==> src/rtl/rv_ctrl_pkg.sv <==
// Shared encodings for the multi-cycle RV32I control unit: FSM states, opcodes,
// ALU operation classes and datapath mux selects.
package rv_ctrl_pkg;

    typedef enum logic [3:0] {
        S_FETCH    = 4'd0,
        S_DECODE   = 4'd1,
        S_MEMADR   = 4'd2,
        S_MEMREAD  = 4'd3,
        S_MEMWB    = 4'd4,
        S_MEMWRITE = 4'd5,
        S_EXECR    = 4'd6,
        S_EXECI    = 4'd7,
        S_ALUWB    = 4'd8,
        S_JAL      = 4'd9,
        S_BEQ      = 4'd10,
        S_HALT     = 4'd11
    } state_t;

    localparam logic [6:0] OP_LW  = 7'b0000011;
    localparam logic [6:0] OP_SW  = 7'b0100011;
    localparam logic [6:0] OP_R   = 7'b0110011;
    localparam logic [6:0] OP_I   = 7'b0010011;
    localparam logic [6:0] OP_JAL = 7'b1101111;
    localparam logic [6:0] OP_BEQ = 7'b1100011;

    typedef enum logic [1:0] {
        ALUOP_ADD   = 2'b00,
        ALUOP_SUB   = 2'b01,
        ALUOP_FUNCT = 2'b10
    } aluop_t;

    localparam logic [2:0] ALU_ADD = 3'b000;
    localparam logic [2:0] ALU_SUB = 3'b001;
    localparam logic [2:0] ALU_AND = 3'b010;
    localparam logic [2:0] ALU_OR  = 3'b011;
    localparam logic [2:0] ALU_SLT = 3'b101;

    localparam logic [1:0] RES_ALUOUT    = 2'b00;
    localparam logic [1:0] RES_DATA      = 2'b01;
    localparam logic [1:0] RES_ALURESULT = 2'b10;

    localparam logic [1:0] SRCA_PC    = 2'b00;
    localparam logic [1:0] SRCA_OLDPC = 2'b01;
    localparam logic [1:0] SRCA_RD1   = 2'b10;

    localparam logic [1:0] SRCB_RD2  = 2'b00;
    localparam logic [1:0] SRCB_IMM  = 2'b01;
    localparam logic [1:0] SRCB_FOUR = 2'b10;

    localparam logic [1:0] IMM_I = 2'b00;
    localparam logic [1:0] IMM_S = 2'b01;
    localparam logic [1:0] IMM_B = 2'b10;
    localparam logic [1:0] IMM_J = 2'b11;

    // Immediate format depends only on the opcode, so it is valid in every state.
    function automatic logic [1:0] imm_sel(input logic [6:0] op);
        case (op)
            OP_SW:   return IMM_S;
            OP_BEQ:  return IMM_B;
            OP_JAL:  return IMM_J;
            default: return IMM_I;
        endcase
    endfunction

endpackage

==> src/rtl/rv_alu_dec.sv <==
// ALU decoder: maps the FSM's operation class plus instruction fields to the
// 3-bit ALU control code.
module rv_alu_dec
    import rv_ctrl_pkg::*;
(
    input  aluop_t      aluop,
    input  logic [2:0]  funct3,
    input  logic        op5,
    input  logic        funct7b5,
    output logic [2:0]  alu_control
);

    always_comb begin
        // NOTE: every path assigns alu_control (default arms included), so no latch is inferred.
        case (aluop)
            ALUOP_ADD: alu_control = ALU_ADD;
            ALUOP_SUB: alu_control = ALU_SUB;
            ALUOP_FUNCT: begin
                case (funct3)
                    // op5 separates R-type from I-type: addi never subtracts.
                    3'b000:  alu_control = (op5 && funct7b5) ? ALU_SUB : ALU_ADD;
                    3'b010:  alu_control = ALU_SLT;
                    3'b110:  alu_control = ALU_OR;
                    3'b111:  alu_control = ALU_AND;
                    default: alu_control = ALU_ADD;
                endcase
            end
            default: alu_control = ALU_ADD;
        endcase
    end

endmodule

==> src/rtl/rv_mc_control.sv <==
// Multi-cycle RV32I control unit: Moore FSM sequencing the shared datapath,
// with inline immediate decode and an ALU decoder sub-block.
module rv_mc_control
    import rv_ctrl_pkg::*;
#(
    parameter bit ILLEGAL_TRAP = 1'b0
) (
    input  logic        clk,
    input  logic        rst_n,
    input  logic [6:0]  op,
    input  logic [2:0]  funct3,
    input  logic        funct7b5,
    input  logic        zero,
    output logic        pc_write,
    output logic        adr_src,
    output logic        mem_write,
    output logic        ir_write,
    output logic        reg_write,
    output logic [1:0]  result_src,
    output logic [1:0]  alu_src_a,
    output logic [1:0]  alu_src_b,
    output logic [2:0]  alu_control,
    output logic [1:0]  imm_src,
    output logic        illegal,
    output logic        halted
);

    state_t state;
    aluop_t aluop;
    logic   supported;
    logic   pc_write_s;
    logic   mem_write_s;
    logic   ir_write_s;
    logic   reg_write_s;
    logic   illegal_s;
    logic   halted_s;

    assign supported = (op == OP_LW) || (op == OP_SW) || (op == OP_R) ||
                       (op == OP_I)  || (op == OP_JAL) ||
                       ((op == OP_BEQ) && (funct3 == 3'b000));

    always_ff @(posedge clk or negedge rst_n) begin
        // NOTE: non-blocking assignment keeps the state update race-free against other clocked logic.
        if (!rst_n) begin
            state <= S_FETCH;
        end else begin
            case (state)
                S_FETCH: state <= S_DECODE;
                S_DECODE: begin
                    if ((op == OP_LW) || (op == OP_SW))         state <= S_MEMADR;
                    else if (op == OP_R)                         state <= S_EXECR;
                    else if (op == OP_I)                         state <= S_EXECI;
                    else if (op == OP_JAL)                       state <= S_JAL;
                    else if ((op == OP_BEQ) && (funct3 == 3'b000)) state <= S_BEQ;
                    else                                         state <= ILLEGAL_TRAP ? S_HALT : S_FETCH;
                end
                S_MEMADR:   state <= (op == OP_LW) ? S_MEMREAD : S_MEMWRITE;
                S_MEMREAD:  state <= S_MEMWB;
                S_MEMWB:    state <= S_FETCH;
                S_MEMWRITE: state <= S_FETCH;
                S_EXECR:    state <= S_ALUWB;
                S_EXECI:    state <= S_ALUWB;
                S_ALUWB:    state <= S_FETCH;
                S_JAL:      state <= S_ALUWB;
                S_BEQ:      state <= S_FETCH;
                S_HALT:     state <= S_HALT;
                default:    state <= S_FETCH;
            endcase
        end
    end

    always_comb begin
        pc_write_s  = 1'b0;
        adr_src     = 1'b0;
        mem_write_s = 1'b0;
        ir_write_s  = 1'b0;
        reg_write_s = 1'b0;
        result_src  = RES_ALUOUT;
        alu_src_a   = SRCA_PC;
        alu_src_b   = SRCB_RD2;
        aluop       = ALUOP_ADD;
        illegal_s   = 1'b0;
        halted_s    = 1'b0;
        case (state)
            S_FETCH: begin
                ir_write_s = 1'b1;
                pc_write_s = 1'b1;
                alu_src_b  = SRCB_FOUR;
                result_src = RES_ALURESULT;
            end
            S_DECODE: begin
                alu_src_a = SRCA_OLDPC;
                alu_src_b = SRCB_IMM;
                illegal_s = !supported;
            end
            S_MEMADR: begin
                alu_src_a = SRCA_RD1;
                alu_src_b = SRCB_IMM;
            end
            S_MEMREAD: adr_src = 1'b1;
            S_MEMWB: begin
                result_src  = RES_DATA;
                reg_write_s = 1'b1;
            end
            S_MEMWRITE: begin
                adr_src     = 1'b1;
                mem_write_s = 1'b1;
            end
            S_EXECR: begin
                alu_src_a = SRCA_RD1;
                aluop     = ALUOP_FUNCT;
            end
            S_EXECI: begin
                alu_src_a = SRCA_RD1;
                alu_src_b = SRCB_IMM;
                aluop     = ALUOP_FUNCT;
            end
            S_ALUWB: reg_write_s = 1'b1;
            S_JAL: begin
                alu_src_a  = SRCA_OLDPC;
                alu_src_b  = SRCB_FOUR;
                pc_write_s = 1'b1;
            end
            S_BEQ: begin
                alu_src_a  = SRCA_RD1;
                aluop      = ALUOP_SUB;
                pc_write_s = zero;
            end
            S_HALT:  halted_s = 1'b1;
            default: ;
        endcase
    end

    // Strobes are gated by rst_n so an abandoned instruction can never leave a
    // write pulse on the register bank or memory while reset is asserted.
    assign pc_write  = pc_write_s  & rst_n;
    assign mem_write = mem_write_s & rst_n;
    assign ir_write  = ir_write_s  & rst_n;
    assign reg_write = reg_write_s & rst_n;
    assign illegal   = illegal_s   & rst_n;
    assign halted    = halted_s    & rst_n;

    assign imm_src = imm_sel(op);

    rv_alu_dec u_alu_dec (
        .aluop       (aluop),
        .funct3      (funct3),
        .op5         (op[5]),
        .funct7b5    (funct7b5),
        .alu_control (alu_control)
    );

endmodule
==> config.mk <==
export PLATFORM = asap7
export DESIGN_NAME = rv_mc_control
export DESIGN_NICKNAME = d
export VERILOG_FILES = /design/src/rtl/rv_ctrl_pkg.sv /design/src/rtl/rv_alu_dec.sv /design/src/rtl/rv_mc_control.sv
export SDC_FILE = /design/constraint.sdc
export NUM_CORES = 1
export LEC_CHECK = 0
export ABC_AREA = 0
export BUFFER_PORTS_ARGS = -buffer_cell BUFx2_ASAP7_75t_R
export CELL_PAD_IN_SITES_DETAIL_PLACEMENT = 1
export CELL_PAD_IN_SITES_GLOBAL_PLACEMENT = 1
export CORE_UTILIZATION = 30
export CORNER = TC
export CTS_BUF_LIST = BUFx4_ASAP7_75t_R BUFx8_ASAP7_75t_R
export DETAILED_ROUTE_END_ITERATION = 12
export GPL_ROUTABILITY_DRIVEN = 0
export PLACE_DENSITY = 0.8
export REMOVE_ABC_BUFFERS = 1
export SYNTH_ARGS = -nofsm -noshare
export SYNTH_HDL_FRONTEND = slang
export SYNTH_SLANG_ARGS = --single-unit
==> constraint.sdc <==
# times in ps, capacitances in fF
create_clock -name clk -period 250 [get_ports clk]
set_clock_uncertainty 10 [all_clocks]
set_input_delay 0 -clock clk [delete_from_list [all_inputs] [get_ports clk]]
set_output_delay 0 -clock clk [all_outputs]
set_load 1 [all_outputs]
Word-level counts from Yosys, hierarchy flattened
Cells that the tools add are included.
{ "op_classes": {"mux": 22, "eq_ne": 22, "n_bitwise": 6, "reduce_logical": 18} }
{ "ops": {"columns": ["op", "n"], "rows": [
  ["case mux 4 bit (6 select lines)", 1],
  ["2-to-1 mux 4 bit", 5],
  ["equality test 4 x 3 -> 1 bit, second input constant", 4],
  ["equality test 4 bit, second input constant", 4],
  ["case mux 2 bit (2 select lines)", 4],
  ["equality test 7 x 6 -> 1 bit, second input constant", 2],
  ["equality test 7 bit, second input constant", 2],
  ["case mux 3 bit (4 select lines)", 1],
  ["OR reduction 2 bit", 5],
  ["equality test 4 x 2 -> 1 bit, second input constant", 2],
  ["equality test 7 x 2 -> 1 bit, second input constant", 1],
  ["equality test 7 x 5 -> 1 bit, second input constant", 1],
  ["2-to-1 mux 1 bit", 7],
  ["AND 1 bit", 6],
  ["equality test 3 bit, second input constant", 2],
  ["case mux 2 bit (3 select lines)", 1],
  ["case mux 3 bit (2 select lines)", 1],
  ["OR reduction 3 bit", 2],
  ["logical OR 1 bit", 5],
  ["equality test 4 x 1 -> 1 bit, second input constant", 1],
  ["logical NOT 4 bit", 1],
  ["OR reduction 4 bit", 1],
  ["equality test 3 x 2 -> 1 bit, second input constant", 1],
  ["logical NOT 3 bit", 1],
  ["6 further kinds", 7]
]} }
{ "word_totals": {"ff_bits": 4} }

Logic depth before layout (Yosys ltp)
Gate-level depths: netlist of the first run.
{ "logic_depth": {"ltp_word": 9, "ltp_mapped": 5} }

Hierarchy
A second synthesis of the first run with hierarchy kept.
{ "unflattened": {"hier_cells": 82, "area_unflattened_um2": 9.404} }
{ "by_module_without_submodules": {"columns": ["module", "cells_each", "instances", "area_each_um2"], "rows": [
  ["rv_mc_control", 72, 1, 8.529],
  ["rv_alu_dec", 10, 1, 0.875]
]} }

Least setup slack after synthesis of the first run
Ideal clock, no wire load.
{ "synth_path": {"path_kind": "register to register", "start": "register state[0]", "end": "register state[1]", "setup_slack_ps": 31.2, "stages_incl_launch_ff": 6, "arrival_time_ps": 188.3, "required_time_ps": 219.5, "n_path_buf": 1, "path_cell_list": "DFFASRHQNx1 BUFx6f INVx4 AND4x2 AND4x1 AO221x2"} }
{ "synth_between": {"elab_chain_len": 3, "elab_cells_between_ends": 10, "classes_between": "eq/ne (7); mux (1); reduce/logical (2)"} }
{ "synth_lines": {"columns": ["element", "line_no", "text"], "rows": [
  ["from (decl)", "rv_mc_control.sv:28", "state_t state;"],
  ["from (signal assigned)", "rv_mc_control.sv:55", "else state <= ILLEGAL_TRAP ? S_HALT : S_FETCH;"],
  ["from (signal assigned)", "rv_mc_control.sv:57", "S_MEMADR: state <= (op == OP_LW) ? S_MEMREAD : S_MEMWRITE;"],
  ["equality test 4 bit / equality test 4 x 3 -> 1 bit (equally long branches)", "rv_mc_control.sv:47", "case (state)"],
  ["OR reduction 3 bit (no line)", null, null],
  ["case mux 4 bit (6 select lines) (*)", "rv_mc_control.sv:47", null]
]} }
Every way passes the cells marked *; elsewhere a longest branch is shown, timed or not.

Worst setup path in the final report of the first run
{ "layout_path": {"start": "register state[1]", "end": "output port alu_src_b[0]"} }
{ "layout_between": {"elab_chain_len": 3, "elab_cells_between_ends": 8, "classes_between": "eq/ne (4); mux (1); reduce/logical (3)"} }
{ "layout_lines": {"columns": ["element", "line_no", "text"], "rows": [
  ["equality test 4 x 1 -> 1 bit, or another cell as far along", "rv_mc_control.sv:84", "case (state)"],
  ["OR reduction 3 bit (no line) / OR reduction 2 bit (equally long branches)", null, null],
  ["case mux 2 bit (2 select lines) (*)", "rv_mc_control.sv:84", null],
  ["to (decl)", "rv_mc_control.sv:21", "output logic [1:0] alu_src_b,"]
]} }
Marked as above.

==> results by group, run 1 <==
Cells and area
  • Share of layout cells above drive strength 1: 59.54%
  • Area grow syn2layout: 62.79%
  • Inserted Diodes: 0
  • Top Registers: state x4
  • Sequential Area: 1.516 sq um
  • Fill cells: 231
  • Multi-input logic area: 6.109 sq um
  • Fin area: 13.65 sq um
  • Reg with most FFs: state
  • Final nets: 147
  • Max reg flops: 4

Timing
  • Final Setup Violations: 0
  • Fmax: 4.112 GHz
  • Slew HR: 84.42%
  • Final Max Tran Viols: 0
  • Fin crit share: 97.27%
  • Setup ws final: 6.813 ps
  • Final Hold Fails: 0
  • Min Tclk post-route: 243.2 ps
  • Worst Tran Pin Value: 49.86 ps

Clocking
  • Clock latency on the worst-skew pair: 44 ps
  • CTS tree: done
  • Clk sinks: 4
  • Clk slew on worst S/H paths: 10 ps
  • Clock buffer depth: 2
  • CTS buffer count: 3
  • H-tree Lvls: 1
  • CTS root buffer: BUFx4

Detailed routing
  • Residual DRC count: 0
  • Post-DRT Antenna Nets: 0
  • DRT iter0 DRCs: 38
  • WL final: 266 um
  • Drt wl/cell: 1.574 um
  • Total iterations of the first detailed-routing run: 2
  • Vias per Instance: 5.775
  • DR vias: 976

Logic synthesis
  • Post-synthesis sequential area ratio: 18.09%
  • Cell count after synthesis: 78
  • Mapped Area: 8.383 sq um
  • YS warnings: 1
  • Yosys cell types: 27
  • Main synth FF type: DFFASRHQNx1
  • Synth Register Bits: 4
  • Post-Syn Area per Cell: 0.1075 sq um
  • FFs w/ async S/R, synth: 100.0%

Place
  • Place WS: 22.98 ps
  • Post-DP HPWL: 199 um
  • Port bufs: 31
  • DP Area: 11.85 sq um

Setup path
  • Critical Path Source: state[1]
  • Reg2reg start: state[0]
  • Startpoint type of the worst setup path: flip-flop
  • R2R cell count: 6
  • WP buf/inv: 2
  • Critical path data arrival time: 233 ps
  • Reg2reg end: state[1]
  • Setup CP Type: reg -> out
  • Slowest CP cell: DFFASRHQNx1
  • CP max FO: 7
  • R2R Setup Slk: 10 ps
  • WP depth: 5
  • Critical path endpoint category: output port
  • CP cell instances: BUFx3 > OR3x1 > OA21x2 > NOR2x1 > BUFx2
  • Crit path to: alu_src_b[0]
  • Data required, critical path: 240 ps
  • Cell family with most CP delay: flip-flops
  • Delay of the slowest cell on the worst path: 74 ps

Die
  • Initial core utilization: 31.20%
  • Top-Level Pins: 32
  • Chip width: 7.286 um
  • Die ar.: 53.09 sq um
  • Core footprint: 26.87 sq um
  • Row count: 19
  • Die height: 7.286 um

Global routing
  • First-pass GRT wire length: 426 um
  • GRT Resource Usage Total: 6.484%
  • Pin count of the biggest net entering global routing: 10
  • Vias in the first global route: 974
  • Congestion Overflow GR: 0

Status
  • Status: finished clean

Power and ir drop
  • Worst VDD drop: 5.418 mV
  • Leak Pwr: 13.40 nW
  • Power per cell area: 11,450 mW/mm^2

Run
  • Max Cap Violations: 0

Hold path
  • Tightest Hold Check Type: in -> reg
  • Hold depth: 4
[what timing repair did]
| action | in CTS | in global routing |
|---|---|---|
| endpoints found under the setup margin | 7 | 1 |
| resized for setup | 1 | 2 |
| pin swaps | 0 | 1 |
| hold buffers | 8 | 0 |
| gates cloned | 0 | 0 |
| setup buffers | 6 | 2 |
| endpoints found under the hold margin | 6 | 0 |
[layout make-up]
class	instances	area share, %
Multi-Input combinational cell	60	44.76
Timing Repair Buffer	50	28.85
Sequential cell	4	11.11
Tap cell	38	8.120
Inverter	10	3.632
Clock buffer	3	2.244
Tie cell	4	1.282
[Yosys cell counts (2+ instances only)]
cell type	count	share of area [%]
DFFASRHQNx1	4	18
BUFx2	2	1.7
AO21x1	3	3.1
AND3x1	8	8.3
INVx1	9	4.7
NAND2x1	4	4.2
AND5x1	2	2.8
NOR2x1	2	2.1
OA21x2	6	7.3
OR3x1	4	4.2
AO32x1	4	5.6
AND2x2	9	9.4
AND4x1	7	8.5
[how the worst min path moves through the flow]
stage	to	slack, ps	startpoint
global route	state[1]	13	op[1]
detailed placement	state[3]	-9	rst_n
CTS	state[1]	10	op[1]
finish	state[1]	12	op[1]
global placement	state[3]	-9	rst_n
floorplan	state[0]	-31	rst_n
[metal layers]
| layer | vias to the layer above | share of wire [%] | GRT usage (%) | wire [um] |
|---|---|---|---|---|
| M1 | 391 | - | - | - |
| M2 | 521 | 33 | 11.42 | 88 |
| M3 | 49 | 52 | 13.87 | 138 |
| M4 | 15 | 8.6 | 2.275 | 23 |
| M5 | 0 | 6.0 | 4.153 | 16 |
| M6 | 0 | 0 | 0 | 0 |
| M7 | - | 0 | 0 | 0 |
[worst register-to-register path, delay by kind of cell, from the launching register on]
kind | cells | stage delay, ps
simple gates | 2 | 73
flops | 1 | 59
buf+inv | 3 | 54
compound gates | 1 | 28
[through the flow]
step	util [%]	hold WS [ps]	total power, mW	cells	setup TNS, ps
after floorplan	-	-31.16	0.08597	78	0
after global placement	44.11	-9.410	0.1192	150	0
after detailed placement	44.11	-9.438	0.1197	150	0
after CTS	49.65	10.33	0.1561	167	0
after global routing	50.79	12.76	0.1642	169	-1.473
final	50.79	12.24	0.1563	169	0
[logic make-up (layout without fill, tap and decap cells)]
group	Yosys count	count (layout)	share of synthesized area, %
flops	4	4	18.09
simple gates	42	42	47.83
buf+inv	13	63	9.217
compound gates	16	16	20.52
xor+xnor	2	2	3.826
other cells	1	4	0.5217
[power breakdown]
group	switching (mW)	total, mW	internal (mW)
Clock	0.00752	0.0288	0.0213
Combinational	0.0480	0.108	0.0604
Sequential	0.00185	0.0192	0.0173
[cell usage in the layout, fill, tap and decap left out]
cell type	count
INVx4	1
BUFx6f	2
AND4x1	7
AO221x2	1
INVx2	1
NOR3x1	1
INVx1	8
OA211x2	1
OR3x1	4
OA21x2	6
NOR2x1	2
AND5x1	2
BUFx2	38
OR4x1	1
DFFASRHQNx1	4
AO32x1	4
BUFx3	10
AND4x2	1
AO21x2	1
XNOR2x2	1
TIEHIx1	4
OR4x2	1
BUFx4	3
AO21x1	3
AND2x4	1
AND3x1	8
NAND2x1	4
AND2x2	8
OR2x2	1
XOR2x2	1
OR5x1	1
No activity file was read; power rests on OpenSTA's default activity.
==> inputs of run 2 (changes only) <==
Settings changed: PLACE_DENSITY 0.8 to 0.77, SYNTH_HIERARCHICAL from default to 1, SYNTH_MINIMUM_KEEP_SIZE from default to 0.
==> run 2 against run 1 <==
Compared with the run above: the flow now finishes with violations (negative setup slack); global-route usage is 0.36 points lower; design area increased by 12%; critical path type unchanged; sequential share of layout area decreased by 1.2 points; clock-buffer cell count unchanged; clock power hardly changed; wire length up 7.1%; critical path depth is 2 higher; largest cell class unchanged; via count rose by 3.2%; combinational power grew 17%; register-to-register slack worse by 5 ps; fmax fell by 8.7%; setup slack got worse by 23 ps.
==> results by group, run 2 <==
Logic synthesis
  • Mapped Area: 9.404 sq um
  • Post-synthesis sequential area ratio: 16.12%
  • Cell taking the most area after synthesis: DFFASRHQNx1
  • Cell count after synthesis: 82
  • Post-synth top cells: AND3x1 (14), INVx1 (9), AND2x2 (8), AO21x1 (6), BUFx6f (5)
  • Post-Syn Area per Cell: 0.1147 sq um
  • FFs w/ async S/R, synth: 100.0%
  • Main synth FF type: DFFASRHQNx1
  • Post-synth top area share: 16.12%
  • Most common cell in the netlist: AND3x1
  • Yosys cell types: 26
  • Synth area leaders: DFFASRHQNx1 (16%), AND3x1 (13%), BUFx6f (7.8%)
  • YS warnings: 33
  • Synth Register Bits: 4

Timing
  • Worst Tran Pin Value: 48.43 ps
  • Slew HR: 84.87%
  • Final Setup Violations: 4
  • Min Tclk post-route: 266.3 ps
  • Fmax: 3.756 GHz
  • Final Max Tran Viols: 0
  • Setup ws final: -16.27 ps
  • Setup TNS Final: -43.88 ps
  • Final Hold Fails: 0
  • RSZ-0062 raised after global routing: yes
  • Fin crit share: 106.5%

Power and ir drop
  • Share of total power in sequential cells: 11.8%
  • Cell internal pwr: 0.1134 mW
  • Power share of the clock group: 16.6%
  • Switching power: 0.06209 mW
  • Sw Ratio: 35.38%
  • Leak Pwr: 16.47 nW
  • Comb pwr share: 71.6%
  • Power per cell area: 11,440 mW/mm^2
  • Worst VDD drop: 5.725 mV
  • Total power: 0.1755 mW

Setup path
  • Slowest CP cell: DFFASRHQNx1
  • R2R cell count: 7
  • CP cell instances: BUFx6f > INVx1 > AND3x4 > INVx4 > AND4x1 > AO221x2 > BUFx3
  • Critical path data arrival time: 256 ps
  • Startpoint type of the worst setup path: flip-flop
  • CP max FO: 5
  • Delay of the slowest cell on the worst path: 64 ps
  • Setup CP Type: reg -> out
  • Critical path endpoint category: output port
  • Data required, critical path: 240 ps

Clocking
  • Clk slew on worst S/H paths: 10 ps
  • Clock latency on the worst-skew pair: 44 ps
  • Clock buffer depth: 2
  • CTS root buffer: BUFx4
  • CTS buffer count: 3
  • H-tree Lvls: 1
  • Clk sinks: 4
  • CTS tree: done

Status
  • Status: complete, but fails checks
  • Violated checks: negative setup slack

Global routing
  • First-pass GRT wire length: 457 um
  • Vias in the first global route: 995
  • Congestion Overflow GR: 0
  • Pin count of the biggest net entering global routing: 12
  • GRT Resource Usage Total: 6.125%

Cells and area
  • Multi-input logic area: 6.882 sq um
  • Most common cell after layout, fill and taps aside: BUFx2
  • Final nets: 153
  • Top Registers: state x4
  • Reg with most FFs: state
  • Inserted Diodes: 0
  • Sequential Area: 1.516 sq um
  • Share of layout cells above drive strength 1: 62.04%
  • Fill cells: 248
  • Max reg flops: 4
  • Most frequent cells in the layout: BUFx2 (27), BUFx3 (20), AND3x1 (13), INVx1 (8), AND2x2 (8)
  • Area grow syn2layout: 63.10%

Die
  • Top-Level Pins: 32
  • Die height: 7.598 um
  • Initial core utilization: 31.31%
  • Row count: 20
  • Chip width: 7.598 um
  • Core footprint: 30.03 sq um
  • Die ar.: 57.73 sq um

Place
  • Post-DP HPWL: 211.2 um
  • Place WS: 20.43 ps
  • Port bufs: 31

Hold path
  • Hold depth: 4
  • Tightest Hold Check Type: in -> reg

Detailed routing
  • DR vias: 1,007
  • Vias per Instance: 5.689
  • WL final: 285 um
  • Residual DRC count: 0
  • Drt wl/cell: 1.610 um
  • Total iterations of the first detailed-routing run: 2
  • DRT iter0 DRCs: 6
  • Post-DRT Antenna Nets: 0

Run
  • Max Cap Violations: 0
==> run 2: routing by layer <==
metal,global-route usage [%],wire [um],vias up
M1,-,-,406
M2,11.97,102,534
M3,12.38,142,55
M4,4.134,31,12
M5,1.528,9,0
M6,0,0,0
M7,0,0,-
==> run 2: power by group through the flow <==
stage	Combinational [mW]	Clock [mW]	Sequential (mW)
after floorplan	0.0521	0	0.0272
after detailed placement	0.0932	0	0.0220
after CTS	0.116	0.0292	0.0200
final	0.126	0.0291	0.0208
after global placement	0.0921	0	0.0218
after global routing	0.131	0.0305	0.0211
==> run 2: area by class of cell <==
cell class	instances	area share, %
tap	40	7.605
multi-input combinational	61	44.87
sequential	4	9.886
clock buffer	3	1.996
tie	4	1.141
timing repair buffer	54	30.89
inverter	11	3.612
==> run 2: what timing repair did <==
item | CTS | global route
setup buffers | 10 | 2
hold buffers | 4 | 0
pin swaps | 6 | 4
gates resized for setup | 12 | 8
endpoints found under the hold margin | 6 | 0
endpoints found under the setup margin | 7 | 11
==> run 2: metrics by stage <==
| step | utilization, % | area [sq um] | instances | hold slack, ps |
|---|---|---|---|---|
| after global routing | 51.07 | 15.34 | 177 | 4.668 |
| final | 51.07 | 15.34 | 177 | 3.249 |
| after global placement | 42.77 | 12.85 | 158 | -7.850 |
| after CTS | 49.51 | 14.87 | 175 | 1.020 |
| after detailed placement | 42.77 | 12.85 | 158 | -7.906 |
| after floorplan | - | 8.806 | 80 | -31.16 |
==> run 2: critical path, delay by kind of cell, from the launching register on <==
kind                   cells  cell delay (ps)
buffers and inverters      4               65
AND/OR/NAND/NOR            2               47
flip-flops                 1               64
AO/OA/AOI/OAI              1               34
==> run 2: cells by family (layout without fill, tap and decap cells) <==
group / Yosys count / in the layout / share of synthesized area (%)
buffers and inverters: 16 / 68 / 13.18
flip-flops: 4 / 4 / 16.12
AND/OR/NAND/NOR: 41 / 41 / 44.50
XOR/XNOR: 2 / 2 / 3.411
AO/OA/AOI/OAI: 18 / 18 / 22.33
other: 1 / 4 / 0.4651
==> run 2: worst paths after layout <==
kind	from	to	slack (ps)
min in group asynchronous	rst_n	state[0]	4
min reg2reg	state[1]	state[2]	92
max in group asynchronous	rst_n	state[2]	206
max	state[3]	alu_control[0]	-16
max reg2reg	state[3]	state[1]	5
min	funct3[2]	state[3]	3
==> inputs of run 3 (changes only) <==
Settings changed: ABC_AREA 0 to 1, PLACE_DENSITY 0.77 to 0.76.
==> run 3 against run 2 <==
Compared with the run above: the flow still finishes with violations (negative setup slack); via count fell by 9.3%; first-iteration DRC count fell by 67%; power rose by 2.6%; non-clock buffer count increased by 5; sequential cell count unchanged; synthesized area grew 9.8%; sequential power decreased by 5%; register-to-register slack gained 27 ps; cell count up 11%.
==> results by group, run 3 <==
Status
  • Status: complete, but fails checks
  • Violated checks: negative setup slack

Clocking
  • CTS root buffer: BUFx4
  • Clk sinks: 4
  • Clk slew on worst S/H paths: 10 ps
  • Clock buffer depth: 2
  • H-tree Lvls: 1
  • CTS tree: done
  • Clock latency on the worst-skew pair: 44 ps
  • CTS buffer count: 3

Timing
  • Final Max Tran Viols: 0
  • Fmax: 3.950 GHz
  • Setup ws final: -3.164 ps
  • Min Tclk post-route: 253.2 ps
  • Worst Tran Pin Value: 37.48 ps
  • Slew HR: 88.29%
  • Final Hold Fails: 0
  • RSZ-0062 raised after global routing: yes
  • Fin crit share: 101.3%
  • WHS: 1.974 ps
  • Final Setup Violations: 2

Cells and area
  • Most common cell after layout, fill and taps aside: BUFx2
  • Share of layout cells above drive strength 1: 63.87%
  • Max reg flops: 4
  • Fill cells: 263
  • Area grow syn2layout: 66.10%
  • Inserted Diodes: 0
  • Reg with most FFs: state
  • Top Registers: state x4
  • Final nets: 171
  • Most frequent cells in the layout: BUFx2 (33), BUFx3 (22), NOR2x1 (12), AOI21x1 (9), INVx2 (8)
  • Final std cells w/o fill: 197

Setup path
  • Data required, critical path: 240 ps
  • Critical path endpoint category: output port
  • R2R cell count: 7
  • R2R Setup Slk: 33 ps
  • Delay of the slowest cell on the worst path: 66 ps
  • Reg2reg end: state[0]
  • Slowest CP cell: DFFASRHQNx1
  • CP max FO: 6
  • Reg2reg start: state[1]
  • Startpoint type of the worst setup path: flip-flop
  • Setup CP Type: reg -> out
  • Critical path data arrival time: 243 ps
  • CP cell instances: BUFx3 > NAND2x2 > INVx4 > AND2x4 > OR3x1 > BUFx3
  • Most frequent CP cell: BUFx3

Die
  • Chip width: 7.865 um
  • Top-Level Pins: 32
  • Die ar.: 61.86 sq um
  • Core footprint: 33.07 sq um
  • Initial core utilization: 31.22%
  • Die height: 7.865 um
  • Row count: 21

Place
  • DP Cell Count: 168
  • Port bufs: 31
  • Post-DP HPWL: 210.1 um

Power and ir drop
  • Leak Pwr: 17.96 nW
  • Worst VDD drop: 6.359 mV
  • Power per cell area: 10,500 mW/mm^2

Global routing
  • Pin count of the biggest net entering global routing: 8
  • First-pass GRT wire length: 427 um
  • Vias in the first global route: 973
  • Congestion Overflow GR: 0
  • GRT Resource Usage Total: 5.433%

Hold path
  • Hold depth: 4
  • Hold_sp: funct3[1]
  • Tightest Hold Check Type: in -> reg
  • Min-Delay Endpoint: state[3]

Logic synthesis
  • Cell taking the most area after synthesis: DFFASRHQNx1
  • Synth area leaders: DFFASRHQNx1 (15%), AOI21x1 (10%), NOR2x1 (10%)
  • Post-Syn Area per Cell: 0.1147 sq um
  • Synth Register Bits: 4
  • Mapped Area: 10.32 sq um
  • FFs w/ async S/R, synth: 100.0%
  • Post-synth top cells: NOR2x1 (12), AOI21x1 (9), INVx2 (8), AND2x2 (7), NAND2x1 (7)
  • Post-synthesis sequential area ratio: 14.69%
  • Main synth FF type: DFFASRHQNx1
  • Yosys cell types: 25
  • YS warnings: 33
  • Post-synth top area share: 14.69%
  • Most common cell in the netlist: NOR2x1
  • Cell count after synthesis: 90

Detailed routing
  • Post-DRT Antenna Nets: 0
  • Vias per Instance: 4.635
  • Residual DRC count: 0
  • M4 wire len: 28 um
  • WL final: 258 um
  • Total iterations of the first detailed-routing run: 2
  • Drt wl/cell: 1.310 um
  • M3 wire len: 131 um
  • DR vias: 913
  • DRT iter0 DRCs: 2
  • WL M2: 91 um

Run
  • Max Cap Violations: 0
[run 3: routing by layer]
metal	track usage, %	part of all wire (%)	vias up
M3	12.18	51	45
M7	0	0	-
M5	1.297	2.3	0
M1	-	-	410
M6	0	0	0
M4	2.500	11	9
M2	10.34	35	449
[run 3: worst max-delay path by stage]
stage                     startpoint        endpoint  slack (ps)  cells past startpoint
after floorplan             state[2]  alu_control[2]          39                      5
after global placement      state[2]  alu_control[1]          18                      7
after detailed placement    state[2]  alu_control[1]          16                      7
after CTS                   state[3]  alu_control[0]         -15                      9
after global routing        state[3]  alu_control[0]         -10                      9
final                       state[3]    alu_src_b[0]          -3                      6
[run 3: kinds of logic (layout without fill, tap and decap cells)]
family                 count (synthesis)  in the layout  share of synthesized area, %
flip-flops                             4              4                         14.69
buffers and inverters                 16             78                         8.898
AND/OR/NAND/NOR                       50             50                         55.23
other                                  1              4                        0.4237
AO/OA/AOI/OAI                         19             19                         20.76
[run 3: power by group]
part	leakage (nW)	internal, mW	switching, mW
registers	0.601	0.0173	0.00239
logic	17.0	0.0677	0.0644
clock network	0.358	0.0213	0.00712
[run 3: metrics by stage]
step / power, mW / utilization (%) / worst slack, ps / TNS [ps] / area [sq um]
floorplan: 0.09133 / - / 38.80 / 0 / 10.45
global placement: 0.1243 / 42.68 / 18.32 / 0 / 14.11
detailed placement: 0.1257 / 42.68 / 16.31 / 0 / 14.11
CTS: 0.1643 / 49.07 / -15.19 / -63.59 / 16.23
global route: 0.1886 / 51.85 / -10.25 / -50.35 / 17.15
finish: 0.1801 / 51.85 / -3.164 / -4.063 / 17.15
[run 3: area by class of cell]
| type | count | area, sq um | area share, % |
|---|---|---|---|
| Tap cell | 42 | 1.225 | 7.143 |
| Sequential cell | 4 | 1.516 | 8.844 |
| Multi-Input combinational cell | 69 | 8.092 | 47.19 |
| Timing Repair Buffer | 59 | 4.913 | 28.66 |
| Clock buffer | 3 | 0.3062 | 1.786 |
| Inverter | 16 | 0.9185 | 5.357 |
| Tie cell | 4 | 0.1750 | 1.020 |
[run 3: timing repair]
| item | 4_1_cts | 5_1_grt |
|---|---|---|
| hold buffers | 8 | 0 |
| pin swaps | 6 | 4 |
| setup buffers | 9 | 9 |
| resized for setup | 8 | 2 |
| setup endpoints to repair | 10 | 9 |
| endpoints found under the hold margin | 7 | 0 |
[run 3: worst max-delay path, delay by kind of cell (launching register included)]
| family | cells | cell delay [ps] |
|---|---|---|
| flip-flops | 1 | 66 |
| AND/OR/NAND/NOR | 3 | 73 |
| buffers and inverters | 3 | 59 |
